## src/rtl/wait_buffer_issue_pkg.sv

```systemverilog
// Shared dispatcher types: the wait-buffer entry and its tag/register index fields.
// Both the wait buffer and its issue stage use these types.
package wait_buffer_issue_pkg;

  localparam int NUM_TAGS          = 8;
  localparam int TAG_WIDTH         = $clog2(NUM_TAGS);
  localparam int PC_WIDTH          = 32;
  localparam int WARP_WIDTH        = 32;
  localparam int REG_IDX_WIDTH     = 6;
  localparam int OPERANDS_PER_INST = 2;

  typedef logic [TAG_WIDTH-1:0]     tag_t;
  typedef logic [REG_IDX_WIDTH-1:0] reg_idx_t;

  typedef struct packed {
    logic [PC_WIDTH-1:0]                pc;
    logic [WARP_WIDTH-1:0]              act_mask;
    tag_t                               tag;
    reg_idx_t                           dst_reg;
    logic [OPERANDS_PER_INST-1:0]       operands_ready;
    tag_t     [OPERANDS_PER_INST-1:0]   operand_tags;
    reg_idx_t [OPERANDS_PER_INST-1:0]   operands;
  } entry_t;

endpackage

```

## src/rtl/age_matrix_arbiter.sv

```systemverilog
// Oldest-first arbiter: an NxN older-than matrix updated on insert, one-hot grant.
module age_matrix_arbiter #(
  parameter int N = 4
) (
  input  logic         clk_i,
  input  logic         rst_ni,
  input  logic [N-1:0] insert_i,
  input  logic [N-1:0] req_i,
  output logic [N-1:0] grant_o
);

  // older_q[i][j] set means entry i was inserted before entry j
  logic [N-1:0][N-1:0] older_q;
  logic [N-1:0]        blocked;
  logic [N-1:0]        cand;
  logic                found;

  always_ff @(posedge clk_i) begin
    if (!rst_ni) begin
      older_q <= '0;
    end else begin
      for (int i = 0; i < N; i++) begin
        for (int j = 0; j < N; j++) begin
          if (insert_i[i])      older_q[i][j] <= 1'b0;
          else if (insert_i[j]) older_q[i][j] <= 1'b1;
        end
      end
    end
  end

  // Lowest-index fallback keeps the grant one-hot even for never-ordered entries
  always_comb begin
    blocked = '0;
    cand    = '0;
    grant_o = '0;
    found   = 1'b0;
    for (int i = 0; i < N; i++) begin
      for (int j = 0; j < N; j++) begin
        if (req_i[j] && older_q[j][i]) blocked[i] = 1'b1;
      end
      cand[i] = req_i[i] && !blocked[i];
    end
    for (int i = 0; i < N; i++) begin
      if (cand[i] && !found) begin
        grant_o[i] = 1'b1;
        found      = 1'b1;
      end
    end
  end

endmodule

```

## src/rtl/wait_buffer_issue.sv

```systemverilog
// Issue stage of the wait buffer: tracks operand wakeups, picks the oldest ready
// entry and hands it to the operand collector through a one-deep output register.
module wait_buffer_issue
  import wait_buffer_issue_pkg::*;
#(
  parameter int NumTags               = 8,
  parameter int PcWidth               = 32,
  parameter int WarpWidth             = 32,
  parameter int WaitBufferSizePerWarp = 4,
  parameter int RegIdxWidth           = 6,
  parameter int OperandsPerInst       = 2
) (
  input  logic                                         clk_i,
  input  logic                                         rst_ni,
  input  logic   [WaitBufferSizePerWarp-1:0]           wb_valid_i,
  input  entry_t [WaitBufferSizePerWarp-1:0]           wb_entries_i,
  input  logic   [WaitBufferSizePerWarp-1:0]           wb_insert_i,
  input  logic                                         eu_valid_i,
  input  logic   [$clog2(NumTags)-1:0]                 eu_tag_i,
  output logic   [WaitBufferSizePerWarp-1:0]           wb_release_o,
  output logic                                         credit_give_o,
  output logic                                         opc_valid_o,
  input  logic                                         opc_ready_i,
  output logic   [PcWidth-1:0]                         opc_pc_o,
  output logic   [WarpWidth-1:0]                       opc_act_mask_o,
  output logic   [$clog2(NumTags)-1:0]                 opc_tag_o,
  output logic   [RegIdxWidth-1:0]                     opc_dst_reg_o,
  output logic   [OperandsPerInst-1:0][RegIdxWidth-1:0] opc_operands_o
);

  localparam int N = WaitBufferSizePerWarp;
  localparam int M = OperandsPerInst;

  logic [N-1:0][M-1:0] woken_q;
  logic [N-1:0][M-1:0] woken_d;
  logic [N-1:0][M-1:0] wb_hit;
  logic [N-1:0]        eligible;
  logic [N-1:0]        grant;
  logic                load;
  logic                valid_q;
  entry_t              sel_entry;
  entry_t              payload_q;

  always_comb begin
    wb_hit = '0;
    for (int i = 0; i < N; i++) begin
      for (int k = 0; k < M; k++) begin
        wb_hit[i][k] = eu_valid_i && (eu_tag_i == wb_entries_i[i].operand_tags[k]);
      end
    end
  end

  // A fresh insert starts from the writeback seen in its own cycle only
  always_comb begin
    woken_d = woken_q;
    for (int i = 0; i < N; i++) begin
      if (wb_insert_i[i])       woken_d[i] = wb_hit[i];
      else if (wb_release_o[i]) woken_d[i] = '0;
      else if (wb_valid_i[i])   woken_d[i] = woken_q[i] | wb_hit[i];
    end
  end

  always_ff @(posedge clk_i) begin
    if (!rst_ni) woken_q <= '0;
    else         woken_q <= woken_d;
  end

  always_comb begin
    eligible = '0;
    for (int i = 0; i < N; i++) begin
      eligible[i] = wb_valid_i[i] && (&(wb_entries_i[i].operands_ready | woken_q[i]));
    end
  end

  age_matrix_arbiter #(
    .N (N)
  ) u_age_arb (
    .clk_i    (clk_i),
    .rst_ni   (rst_ni),
    .insert_i (wb_insert_i),
    .req_i    (eligible),
    .grant_o  (grant)
  );

  assign load          = rst_ni && (|eligible) && (!valid_q || opc_ready_i);
  assign wb_release_o  = load ? grant : '0;
  assign credit_give_o = load;

  always_comb begin
    sel_entry = '0;
    for (int i = 0; i < N; i++) begin
      if (grant[i]) sel_entry = wb_entries_i[i];
    end
  end

  always_ff @(posedge clk_i) begin
    if (!rst_ni) begin
      valid_q   <= 1'b0;
      payload_q <= '0;
    end else if (load) begin
      valid_q   <= 1'b1;
      payload_q <= sel_entry;
    end else if (opc_ready_i) begin
      valid_q   <= 1'b0;
    end
  end

  assign opc_valid_o    = valid_q;
  assign opc_pc_o       = payload_q.pc;
  assign opc_act_mask_o = payload_q.act_mask;
  assign opc_tag_o      = payload_q.tag;
  assign opc_dst_reg_o  = payload_q.dst_reg;
  assign opc_operands_o = payload_q.operands;

  a_no_insert_on_valid: assert property (@(posedge clk_i) disable iff (!rst_ni)
    (wb_insert_i & wb_valid_i) == '0)
    else $error("wait_buffer_issue: insert on an already valid entry");

  a_single_insert: assert property (@(posedge clk_i) disable iff (!rst_ni)
    $onehot0(wb_insert_i))
    else $error("wait_buffer_issue: more than one insert in a cycle");

endmodule

```

## config.mk

```make
export PLATFORM = ihp-sg13g2
export DESIGN_NAME = wait_buffer_issue
export DESIGN_NICKNAME = d
export VERILOG_FILES = /design/src/rtl/wait_buffer_issue_pkg.sv /design/src/rtl/age_matrix_arbiter.sv /design/src/rtl/wait_buffer_issue.sv
export SDC_FILE = /design/constraint.sdc
export NUM_CORES = 1
export LEC_CHECK = 0
export BUFFER_PORTS_ARGS = -buffer_cell sg13g2_buf_2
export CORE_AREA = 25 25 195 198
export CTS_CLUSTER_DIAMETER = 120
export DETAILED_ROUTE_END_ITERATION = 8
export DIE_AREA = 0 0 220 223
export GPL_TIMING_DRIVEN = 0
export PLACE_DENSITY_LB_ADDON = 0.3
export SLEW_MARGIN = 20
export SYNTH_ARGS = -nofsm -noshare
export SYNTH_HDL_FRONTEND = slang
export SYNTH_SLANG_ARGS = --single-unit
```

## constraint.sdc

```tcl
create_clock -name clk_i -period 2 [get_ports clk_i]
set_clock_uncertainty 0.2 [all_clocks]
set_input_delay 0.4 -clock clk_i [delete_from_list [all_inputs] [get_ports clk_i]]
set_output_delay 0.4 -clock clk_i [all_outputs]
set_load 0.01 [all_outputs]
```

==> results.py, run 1 <==
metrics = {
    "timing": {
        "slew_headroom": 0.897,
        "period_needed_ns": 2.20,
        "hold_viol": 0,
        "timing.fmax_mhz": 455,
        "period_share": 1.10,
        "timing.final.ws_setup_ns": -0.199,
        "tightest_slew_ns": 0.259,
        "drv_slew": 0,
        "grt_setup_unrepaired": "yes",
        "setup_violations": 31,
        "hold_slack_ns": 0.0955,
        "fanout_violations": 1,
    },
    "die": {
        "initial_core_util": 0.461,
        "coreArea_sq_um": 28800,
        "row_count": 45,
        "dieArea_sq_um": 49100,
        "pin_count": 478,
        "die_w_microns": 220,
        "nWellTaps": 0,
        "die_height_microns": 223,
    },
    "global_route": {
        "grt_pass1_vias": 9876,
        "grt.metal3_usage": 0.243,
        "grt_max_degree": 17,
        "top_usage_layer": "Metal2",
        "grtUsagemetal4": 0.00392,
        "grt_usage": 0.145,
        "overflow": 0,
        "grt_use_metal2": 0.345,
        "grt_pass1_wl_microns": 77600,
        "antenna_found_initial": 0,
    },
    "cells_and_area": {
        "fillers": 1330,
        "final_cell_mix": "buf_2 (553), nand3_1 (176), inv_1 (110), tiehi (106), dfrbpq_1 (104)",
        "drive_gt1_frac": 0.402,
        "final_nets": 2053,
        "antennaDiodeCount": 0,
        "final_common_cell": "buf_2",
        "fin_cells": 1670,
        "area_delta_synth_final_pct": 61.7,
        "multi_input_area_sq_um": 6620,
        "seq_area_sq_um": 5200,
        "design_area_sq_um": 21500,
    },
    "detailed_routing": {
        "vias": 9931,
        "totalWireLength_microns": 56200,
        "route.detailed.drc": 0,
        "ant_nets": 0,
        "first_pass_iters": 5,
        "drtIter0Drc": 615,
        "wire_per_inst_microns": 33.7,
        "avgViaCountPerCell": 5.95,
        "route.metal4.wl_microns": 2630,
        "wl_metal3_microns": 26300,
        "drt-metal2-wl_microns": 27200,
    },
    "worst_setup_path": {
        "path_class": "register to output pin",
        "crit_slowest_cell": "or4_1",
        "path_cells": "o21ai_1 > buf_2 > nor3_2 > buf_1 > or4_1 > and4_2 > buf_16 > buf_16 > and2_2 > buf_8",
        "reg2reg_from": "woken_q[5]$_SDFFE_PN0P_",
        "crit_arrival_ns": 1.60,
        "worstSetupPathDepth": 10,
        "required_ns": 1.40,
        "cp-end-kind": "output pin",
        "crit_end": "wb_release_o[3]",
        "crit_family": "simple AND/OR/NAND/NOR gates",
        "reg2regPathDepth": 14,
        "cp_max_fo": 4,
        "cp_common_cell": "buf_16",
        "cp_num_buf_inv": 5,
        "critPathLaunchType": "register",
        "r2r_setup_slack_ns": -0.05,
        "rr_endpoint": "opc_act_mask_o[6]$_SDFFE_PN0P_",
        "startpoint": "woken_q[5]$_SDFFE_PN0P_",
        "critPathMaxStageDelay_ns": 0.25,
    },
    "synth": {
        "synth_top_area_frac": 0.391,
        "postSynthCellCount": 941,
        "synth_cell_types": 28,
        "synthTopCellsByArea": "dfrbpq_1 (39%), nand3_1 (12%), a221oi_1 (9.3%), nand3b_1 (8.1%), a21oi_1 (7.0%)",
        "synth_area_sq_um": 13300,
        "synth.avg_cell_area_sq_um": 14.1,
        "synth_seq_cells": 106,
        "yosysSeqAreaShare": 0.391,
        "synth_area_leader_cell": "dfrbpq_1",
        "synth-main-ff-cell": "dfrbpq_1",
        "yosysWarnings": 1,
    },
    "clock_network": {
        "cts_sinks": 106,
        "cts_root_buffer": "buf_8",
        "cts_tree": "done",
        "cts_hold_buf": 0,
        "cts_buffers": 17,
        "cts.path.max_buffers": 2,
        "htree_levels": 4,
        "path_clk_slew_ns": 0.03,
        "clk_latency_ns": 0.30,
    },
    "place": {
        "dpl_cell_area_sq_um": 18900,
        "globalplace.congestion": 0.648,
        "numPortBuffers": 473,
        "hpwl_microns": 47200,
        "place_inst": 1602,
    },
    "power_and_ir_drop": {
        "pwr-share-clk": 0.299,
        "power_frac_comb": 0.200,
        "switching_power_mw": 1.28,
        "internal-power_mw": 4.90,
        "power_mw": 6.17,
        "seqPwrFrac": 0.501,
        "p_leak_nw": 642,
        "power_density_nw_per_um2": 287,
        "switching_share": 0.207,
        "peakVddDrop_mv": 4.66,
    },
    "run_status": {
        "status": "finished, violations left",
        "failed_checks": "fanout limit, setup timing",
    },
    "min_path": {
        "hold_class": "input pin to register",
    },
    "flow_run": {
        "maxCapViolCount": 0,
    },
}
worst min-delay path by stage:
stage / start / endpoint / slack, ns / cells after the start
floorplan: u_age_arb.older_q[12]$_SDFFE_PP0P_ / u_age_arb.older_q[12]$_SDFFE_PP0P_ / 0.07 / 2
global placement: u_age_arb.older_q[12]$_SDFFE_PP0P_ / u_age_arb.older_q[12]$_SDFFE_PP0P_ / 0.08 / 2
detailed placement: woken_q[2]$_SDFFE_PN0P_ / woken_q[2]$_SDFFE_PN0P_ / 0.09 / 2
CTS: wb_entries_i[326] / opc_act_mask_o[18]$_SDFFE_PN0P_ / 0.07 / 3
global route: wb_entries_i[281] / opc_operands_o[2]$_SDFFE_PN0P_ / 0.08 / 3
finish: wb_entries_i[337] / opc_act_mask_o[29]$_SDFFE_PN0P_ / 0.1 / 3
logic make-up after synthesis:
kind of cell,Yosys count,share of synthesized area
AO/OA/AOI/OAI,201,0.173
XOR/XNOR,24,0.0262
buffers and inverters,203,0.118
flip-flops,106,0.391
other,1,0.000547
AND/OR/NAND/NOR,406,0.292
cell usage after synthesis (5+ instances only):
| cell type | instances |
|---|---|
| inv_1 | 105 |
| buf_8 | 6 |
| buf_4 | 11 |
| nor2_1 | 9 |
| nand2_1 | 89 |
| and2_1 | 6 |
| xnor2_1 | 8 |
| a221oi_1 | 85 |
| nand4_1 | 7 |
| o21ai_1 | 11 |
| nor3_1 | 13 |
| buf_2 | 55 |
| dfrbpq_1 | 106 |
| a21oi_1 | 102 |
| xor2_1 | 16 |
| buf_1 | 26 |
| nand3_1 | 176 |
| nor2b_1 | 5 |
| nand3b_1 | 85 |
metrics by stage:
step	worst slack, ns	setup TNS (ns)	utilization
after detailed placement	-0.811	-51.22	0.657
final	-0.199	-1.48	0.745
after floorplan	0.00650	0	-
after global placement	-0.394	-6.85	0.636
after global routing	-0.302	-8.59	0.745
after CTS	-0.298	-5.48	0.716
registers in the layout, summed over array words and instances, names as in the netlist:
register and count:
u_age_arb.older_q 12, opc_tag_o 3, opc_act_mask_o 32, opc_operands_o 12, opc_valid_o 1, opc_dst_reg_o 6
woken_q 8, opc_pc_o 32
final cells by class:
class,instances,area share
tie cells,106,0.0358
inverters,105,0.0272
multi-input cells,631,0.308
clock buffers,17,0.0349
repair buffers,605,0.287
clock inverters,6,0.00152
plain buffers,94,0.0630
flip-flops and latches,106,0.242
power by group through the flow:
| stage | clock [mW] | combinational [mW] | sequential, mW |
|---|---|---|---|
| after floorplan | 0 | 0.402 | 3.13 |
| after global placement | 0 | 0.921 | 3.11 |
| after global routing | 1.95 | 1.32 | 3.10 |
| after detailed placement | 0 | 0.988 | 3.12 |
| after CTS | 1.86 | 1.10 | 3.09 |
| final | 1.85 | 1.24 | 3.09 |
tightest hold or removal path, delay by kind of cell:
kind	cells	cell delay [ns]
buffers and inverters	1	0.06
AND/OR/NAND/NOR	2	0.10
routing by layer:
layer | vias up | share of wire
Metal5 | - | 0.0023
Metal4 | 20 | 0.047
Metal3 | 443 | 0.47
Metal2 | 4683 | 0.48
Metal1 | 4785 | -
what timing repair did:
| action | in CTS | in global routing |
|---|---|---|
| resized for setup | 89 | 149 |
| pin swaps | 13 | 22 |
| setup buffers | 39 | 20 |
| setup endpoints to repair | 93 | 90 |
No activity file was read; power rests on OpenSTA's default activity.
==> run 2, diff against run 1 <==
--- a/config.mk
+++ b/config.mk
@@ -6,13 +6,14 @@
 export NUM_CORES = 1
 export LEC_CHECK = 0
 export BUFFER_PORTS_ARGS = -buffer_cell sg13g2_buf_2
-export CORE_AREA = 25 25 195 198
+export CORE_AREA = 25 25 196 199
 export CTS_CLUSTER_DIAMETER = 120
 export DETAILED_ROUTE_END_ITERATION = 8
-export DIE_AREA = 0 0 220 223
+export DIE_AREA = 0 0 221 224
 export GPL_TIMING_DRIVEN = 0
 export PLACE_DENSITY_LB_ADDON = 0.3
 export SLEW_MARGIN = 20
 export SYNTH_ARGS = -nofsm -noshare
 export SYNTH_HDL_FRONTEND = slang
+export SYNTH_HIERARCHICAL = 1
 export SYNTH_SLANG_ARGS = --single-unit
==> results.py, run 2 <==
metrics = {
    "power_and_ir_drop": {
        "power_mw": 6.38,
        "power_density_nw_per_um2": 284,
        "p_leak_nw": 641,
        "peakVddDrop_mv": 4.59,
    },
    "worst_setup_path": {
        "crit_arrival_ns": 1.82,
        "critPathLaunchType": "register",
        "cp_max_fo": 4,
        "cp-end-kind": "output pin",
        "path_class": "register to output pin",
        "required_ns": 1.40,
    },
    "synth": {
        "synth_area_sq_um": 13600,
        "ys_top_cells_by_count": "dfrbpq_1 (106), nor2b_1 (98), and2_1 (89)",
        "synth_top_area_frac": 0.383,
        "synth-main-ff-cell": "dfrbpq_1",
        "synth_area_leader_cell": "dfrbpq_1",
        "synth_most_common_cell": "dfrbpq_1",
        "synth.avg_cell_area_sq_um": 16.3,
        "postSynthCellCount": 833,
        "synth_seq_cells": 106,
        "synthTopCellsByArea": "dfrbpq_1 (38%), mux2_1 (11%), a221oi_1 (9.1%), a21o_1 (8.0%), nor2b_1 (6.5%)",
        "yosysWarnings": 4,
        "synth_cell_types": 28,
        "yosysSeqAreaShare": 0.383,
    },
    "global_route": {
        "antenna_found_initial": 0,
        "grt_max_degree": 17,
        "overflow": 0,
        "grt_pass1_vias": 9283,
        "grt_pass1_wl_microns": 75300,
        "grt_usage": 0.139,
    },
    "detailed_routing": {
        "route.detailed.drc": 0,
        "drtIter0Drc": 520,
        "ant_nets": 0,
        "totalWireLength_microns": 55100,
        "vias": 9242,
        "wire_per_inst_microns": 35.0,
        "first_pass_iters": 5,
        "avgViaCountPerCell": 5.88,
    },
    "timing": {
        "fanout_violations": 1,
        "setup_violations": 92,
        "hold_viol": 0,
        "tightest_slew_ns": 0.268,
        "slew_headroom": 0.893,
        "setup_tns_ns": -25.95,
        "grt_setup_unrepaired": "yes",
        "period_share": 1.21,
        "drv_slew": 0,
        "timing.final.ws_setup_ns": -0.425,
        "timing.fmax_mhz": 412,
        "period_needed_ns": 2.42,
        "hold_slack_ns": 0.101,
    },
    "cells_and_area": {
        "final_common_cell": "buf_2",
        "final_nets": 1956,
        "drive_gt1_frac": 0.413,
        "area_delta_synth_final_pct": 65.3,
        "design_area_sq_um": 22400,
        "antennaDiodeCount": 0,
        "final_cell_mix": "buf_2 (504), tiehi (106), dfrbpq_1 (105), buf_1 (96), nor2b_1 (94)",
    },
    "die": {
        "die_w_microns": 221,
        "coreArea_sq_um": 29000,
        "nWellTaps": 0,
        "pin_count": 478,
        "initial_core_util": 0.468,
        "dieArea_sq_um": 49500,
        "die_height_microns": 224,
        "row_count": 45,
    },
    "clock_network": {
        "cts.path.max_buffers": 2,
        "path_clk_slew_ns": 0.03,
        "cts_tree": "done",
        "cts_buffers": 17,
        "cts_hold_buf": 0,
        "cts_root_buffer": "buf_8",
        "htree_levels": 4,
        "clk_latency_ns": 0.31,
        "cts_sinks": 106,
    },
    "place": {
        "dpl_cell_area_sq_um": 19200,
        "globalplace.congestion": 0.639,
        "hpwl_microns": 44500,
        "dp_slack_ns": -1.17,
        "numPortBuffers": 474,
    },
    "run_status": {
        "status": "finished, violations left",
        "failed_checks": "fanout limit, setup timing",
    },
    "min_path": {
        "hold_class": "register to register",
    },
    "flow_run": {
        "maxCapViolCount": 0,
    },
}
run 2: cell types whose count changed after synthesis, moves of 83 or more:
cell and change:
nand3b_1 -85, nand3_1 -175, a21oi_1 -93, a21o_1 +85
inv_1 -104, mux2_1 +85, nor2b_1 +93, and2_1 +83
run 2: stage by stage:
stage | util | instances
detailed placement | 0.662 | 1487
floorplan | - | 937
global placement | 0.643 | 1411
CTS | 0.746 | 1562
finish | 0.774 | 1573
global route | 0.774 | 1573
run 2: power by group:
part | switching (mW) | internal [mW]
sequential | 0.0456 | 3.05
combinational | 0.598 | 0.825
clock | 0.644 | 1.21
total | 1.29 | 5.09
run 2: layout make-up:
type | count | area (sq um)
multi-input cells | 641 | 7630
inverters | 1 | 5.44
clock buffers | 17 | 749
flip-flops and latches | 106 | 5190
fillers | 1199 | 6540
tie cells | 106 | 769
clock inverters | 6 | 32.7
repair buffers | 617 | 6680
plain buffers | 79 | 1380
run 2: final timing paths:
path	slack, ns	cells past startpoint	endpoint	start
worst max-delay path	-0.42	15	wb_release_o[2]	woken_q[7]$_SDFFE_PN0P_
worst min-delay path	0.10	2	u_age_arb/older_q[3]$_SDFFE_PP0P_	u_age_arb/older_q[3]$_SDFFE_PP0P_
worst max register to register	-0.41	19	opc_act_mask_o[10]$_SDFFE_PN0P_	woken_q[7]$_SDFFE_PN0P_
worst min register to register	0.10	2	u_age_arb/older_q[3]$_SDFFE_PP0P_	u_age_arb/older_q[3]$_SDFFE_PP0P_
run 2: routing by layer:
| layer | part of all wire | routed length [microns] | track usage | vias to the layer above |
|---|---|---|---|---|
| Metal1 | - | - | - | 4488 |
| Metal2 | 0.49 | 27200 | 0.335 | 4330 |
| Metal3 | 0.45 | 24600 | 0.226 | 419 |
| Metal4 | 0.058 | 3190 | 0.00655 | 5 |
| Metal5 | 0.00083 | 46 | 0 | - |
run 2: worst max-delay path: stages (launching register included):
cell and delay (ns):
dfrbpq_2 0.19, o21ai_1 0.14, nor2_2 0.09, buf_1 0.09
buf_2 0.10, nand2_1 0.06, nand4_1 0.13, nor3_2 0.13
buf_8 0.11, buf_16 0.07, buf_16 0.06, buf_16 0.06
buf_16 0.06, buf_16 0.06, and2_1 0.07, buf_2 0.08
run 2: timing repair:
action	CTS	global route
setup buffers	54	18
pin swaps	45	98
gates resized for setup	148	121
endpoints found under the setup margin	97	96
run 2: cells by family (layout without fill, tap and decap cells):
| family | Yosys count | count (layout) | share of synthesized area |
|---|---|---|---|
| and+or+nand+nor | 334 | 334 | 0.222 |
| AOI/OAI and AO/OA | 198 | 198 | 0.190 |
| DFF | 106 | 106 | 0.383 |
| muxes | 85 | 85 | 0.114 |
| buffers and inverters | 84 | 720 | 0.0654 |
| xor gates and xnor gates | 24 | 24 | 0.0257 |
| other | 2 | 106 | 0.00107 |
==> run 3, diff against run 2 <==
--- a/config.mk
+++ b/config.mk
@@ -6,10 +6,11 @@
 export NUM_CORES = 1
 export LEC_CHECK = 0
 export BUFFER_PORTS_ARGS = -buffer_cell sg13g2_buf_2
-export CORE_AREA = 25 25 196 199
+export CORE_AREA = 25 25 195 198
+export CTS_BUF_LIST = sg13g2_buf_2 sg13g2_buf_4 sg13g2_buf_8
 export CTS_CLUSTER_DIAMETER = 120
 export DETAILED_ROUTE_END_ITERATION = 8
-export DIE_AREA = 0 0 221 224
+export DIE_AREA = 0 0 220 223
 export GPL_TIMING_DRIVEN = 0
 export PLACE_DENSITY_LB_ADDON = 0.3
 export SLEW_MARGIN = 20
==> results.py, run 3 (synthesized netlist as in run 2, its figures left out) <==
metrics = {
    "clock_network": {
        "path_clk_slew_ns": 0.03,
        "htree_levels": 4,
        "cts_sinks": 106,
        "cts_root_buffer": "buf_8",
        "clk_latency_ns": 0.24,
        "cts_hold_buf": 0,
        "cts_buffers": 17,
        "cts_tree": "done",
        "cts.path.max_buffers": 2,
    },
    "place": {
        "hpwl_microns": 45000,
        "place_inst": 1487,
        "numPortBuffers": 474,
        "globalplace.congestion": 0.638,
        "dp_slack_ns": -1.22,
    },
    "run_status": {
        "failed_checks": "fanout limit, setup timing",
        "status": "finished, violations left",
    },
    "cells_and_area": {
        "fin_cells": 1580,
        "antennaDiodeCount": 0,
        "area_delta_synth_final_pct": 67.6,
        "drive_gt1_frac": 0.427,
        "final_cell_mix": "buf_2 (509), tiehi (106), dfrbpq_1 (104), nor2b_1 (96), and2_1 (89)",
        "final_common_cell": "buf_2",
        "final_nets": 1963,
    },
    "timing": {
        "period_share": 1.15,
        "grt_setup_unrepaired": "yes",
        "timing.fmax_mhz": 436,
        "hold_slack_ns": 0.110,
        "setup_tns_ns": -16.45,
        "period_needed_ns": 2.29,
        "tightest_slew_ns": 0.254,
        "timing.final.ws_setup_ns": -0.294,
        "setup_violations": 90,
        "drv_slew": 0,
        "hold_viol": 0,
        "fanout_violations": 1,
        "slew_headroom": 0.899,
    },
    "worst_setup_path": {
        "cp-end-kind": "register",
        "critPathLaunchType": "input pin",
        "crit_slowest_cell": "and3_2",
        "path_class": "input pin to register",
        "cp_max_fo": 8,
        "path_cells": "buf_8 > o21ai_1 > nor2_2 > buf_2 > a22oi_1 > and3_2 > buf_8 > buf_8 > buf_8 > nor2b_2 > buf_8 > buf_16 > buf_16 > buf_16 > a221oi_1 > nor3_1 > a21o_1 > mux2_1",
        "critPathMaxStageDelay_ns": 0.20,
        "crit_arrival_ns": 2.21,
        "cp_common_cell": "buf_8",
        "required_ns": 1.92,
    },
    "detailed_routing": {
        "route.detailed.drc": 0,
        "vias": 9351,
        "ant_nets": 0,
        "route.metal4.wl_microns": 3660,
        "avgViaCountPerCell": 5.92,
        "totalWireLength_microns": 56100,
        "wire_per_inst_microns": 35.5,
        "wl_metal3_microns": 24600,
        "drtIter0Drc": 710,
        "first_pass_iters": 5,
        "drt-metal2-wl_microns": 27800,
    },
    "die": {
        "coreArea_sq_um": 28800,
        "initial_core_util": 0.471,
        "dieArea_sq_um": 49100,
        "die_w_microns": 220,
        "nWellTaps": 0,
        "die_height_microns": 223,
        "pin_count": 478,
        "row_count": 45,
    },
    "global_route": {
        "grt_max_degree": 17,
        "overflow": 0,
        "grt_pass1_wl_microns": 74800,
        "grt_pass1_vias": 9462,
        "antenna_found_initial": 0,
        "grt_usage": 0.141,
    },
    "min_path": {
        "hold_class": "register to register",
    },
    "power_and_ir_drop": {
        "peakVddDrop_mv": 8.83,
        "power_mw": 5.76,
        "p_leak_nw": 627,
        "power_density_nw_per_um2": 253,
    },
    "flow_run": {
        "maxCapViolCount": 0,
    },
}
==> run 3: worst max-delay path: cells and delay by family <==
family / cells / cell delay, ns
AO/OA/AOI/OAI: 4 / 0.40
buffers and inverters: 9 / 0.74
multiplexers: 1 / 0.09
AND/OR/NAND/NOR: 4 / 0.59
==> run 3: timing repair <==
item	4_1_cts	5_1_grt
endpoints found under the hold margin	0	0
pin swaps	101	57
setup buffers	68	17
setup endpoints to repair	96	95
gates resized for setup	250	87
==> run 3: area by class of cell <==
| type | count | area (sq um) |
|---|---|---|
| repair buffers | 627 | 7200 |
| flip-flops and latches | 106 | 5200 |
| inverters | 1 | 5.44 |
| clock buffers | 17 | 401 |
| plain buffers | 76 | 1530 |
| multi-input cells | 641 | 7610 |
| clock inverters | 6 | 32.7 |
| tie cells | 106 | 769 |
| fillers | 1148 | 6070 |
==> run 3: path summary, 6_finish.rpt <==
kind	from	endpoint	slack, ns	cells after the start
setup / recovery	wb_entries_i[205]	opc_pc_o[10]$_SDFFE_PN0P_	-0.29	18
hold / removal	u_age_arb/older_q[7]$_SDFFE_PP0P_	u_age_arb/older_q[7]$_SDFFE_PP0P_	0.11	2
setup reg to reg	woken_q[5]$_SDFFE_PN0P_	opc_pc_o[10]$_SDFFE_PN0P_	-0.28	17
hold reg to reg	u_age_arb/older_q[7]$_SDFFE_PP0P_	u_age_arb/older_q[7]$_SDFFE_PP0P_	0.11	2
==> run 3: per-stage QoR <==
stage	area [sq um]	utilization
2_1_floorplan	14300	-
3_3_place_gp	18600	0.647
3_5_place_dp	19200	0.666
4_1_cts	22000	0.764
5_1_grt	22700	0.789
6_report	22700	0.789
==> run 3: report_power, final <==
group	internal, mW	switching (mW)	total, mW
registers	3.05	0.0460	3.10
logic	0.886	0.618	1.50
clock network	0.629	0.532	1.16
total	4.57	1.20	5.76
==> run 3: routing by layer <==
metal,GRT usage,part of all wire,vias up
Metal4,0.00703,0.065,2
Metal3,0.228,0.44,468
Metal1,-,-,4510
Metal5,0,0.00064,-
Metal2,0.344,0.50,4371
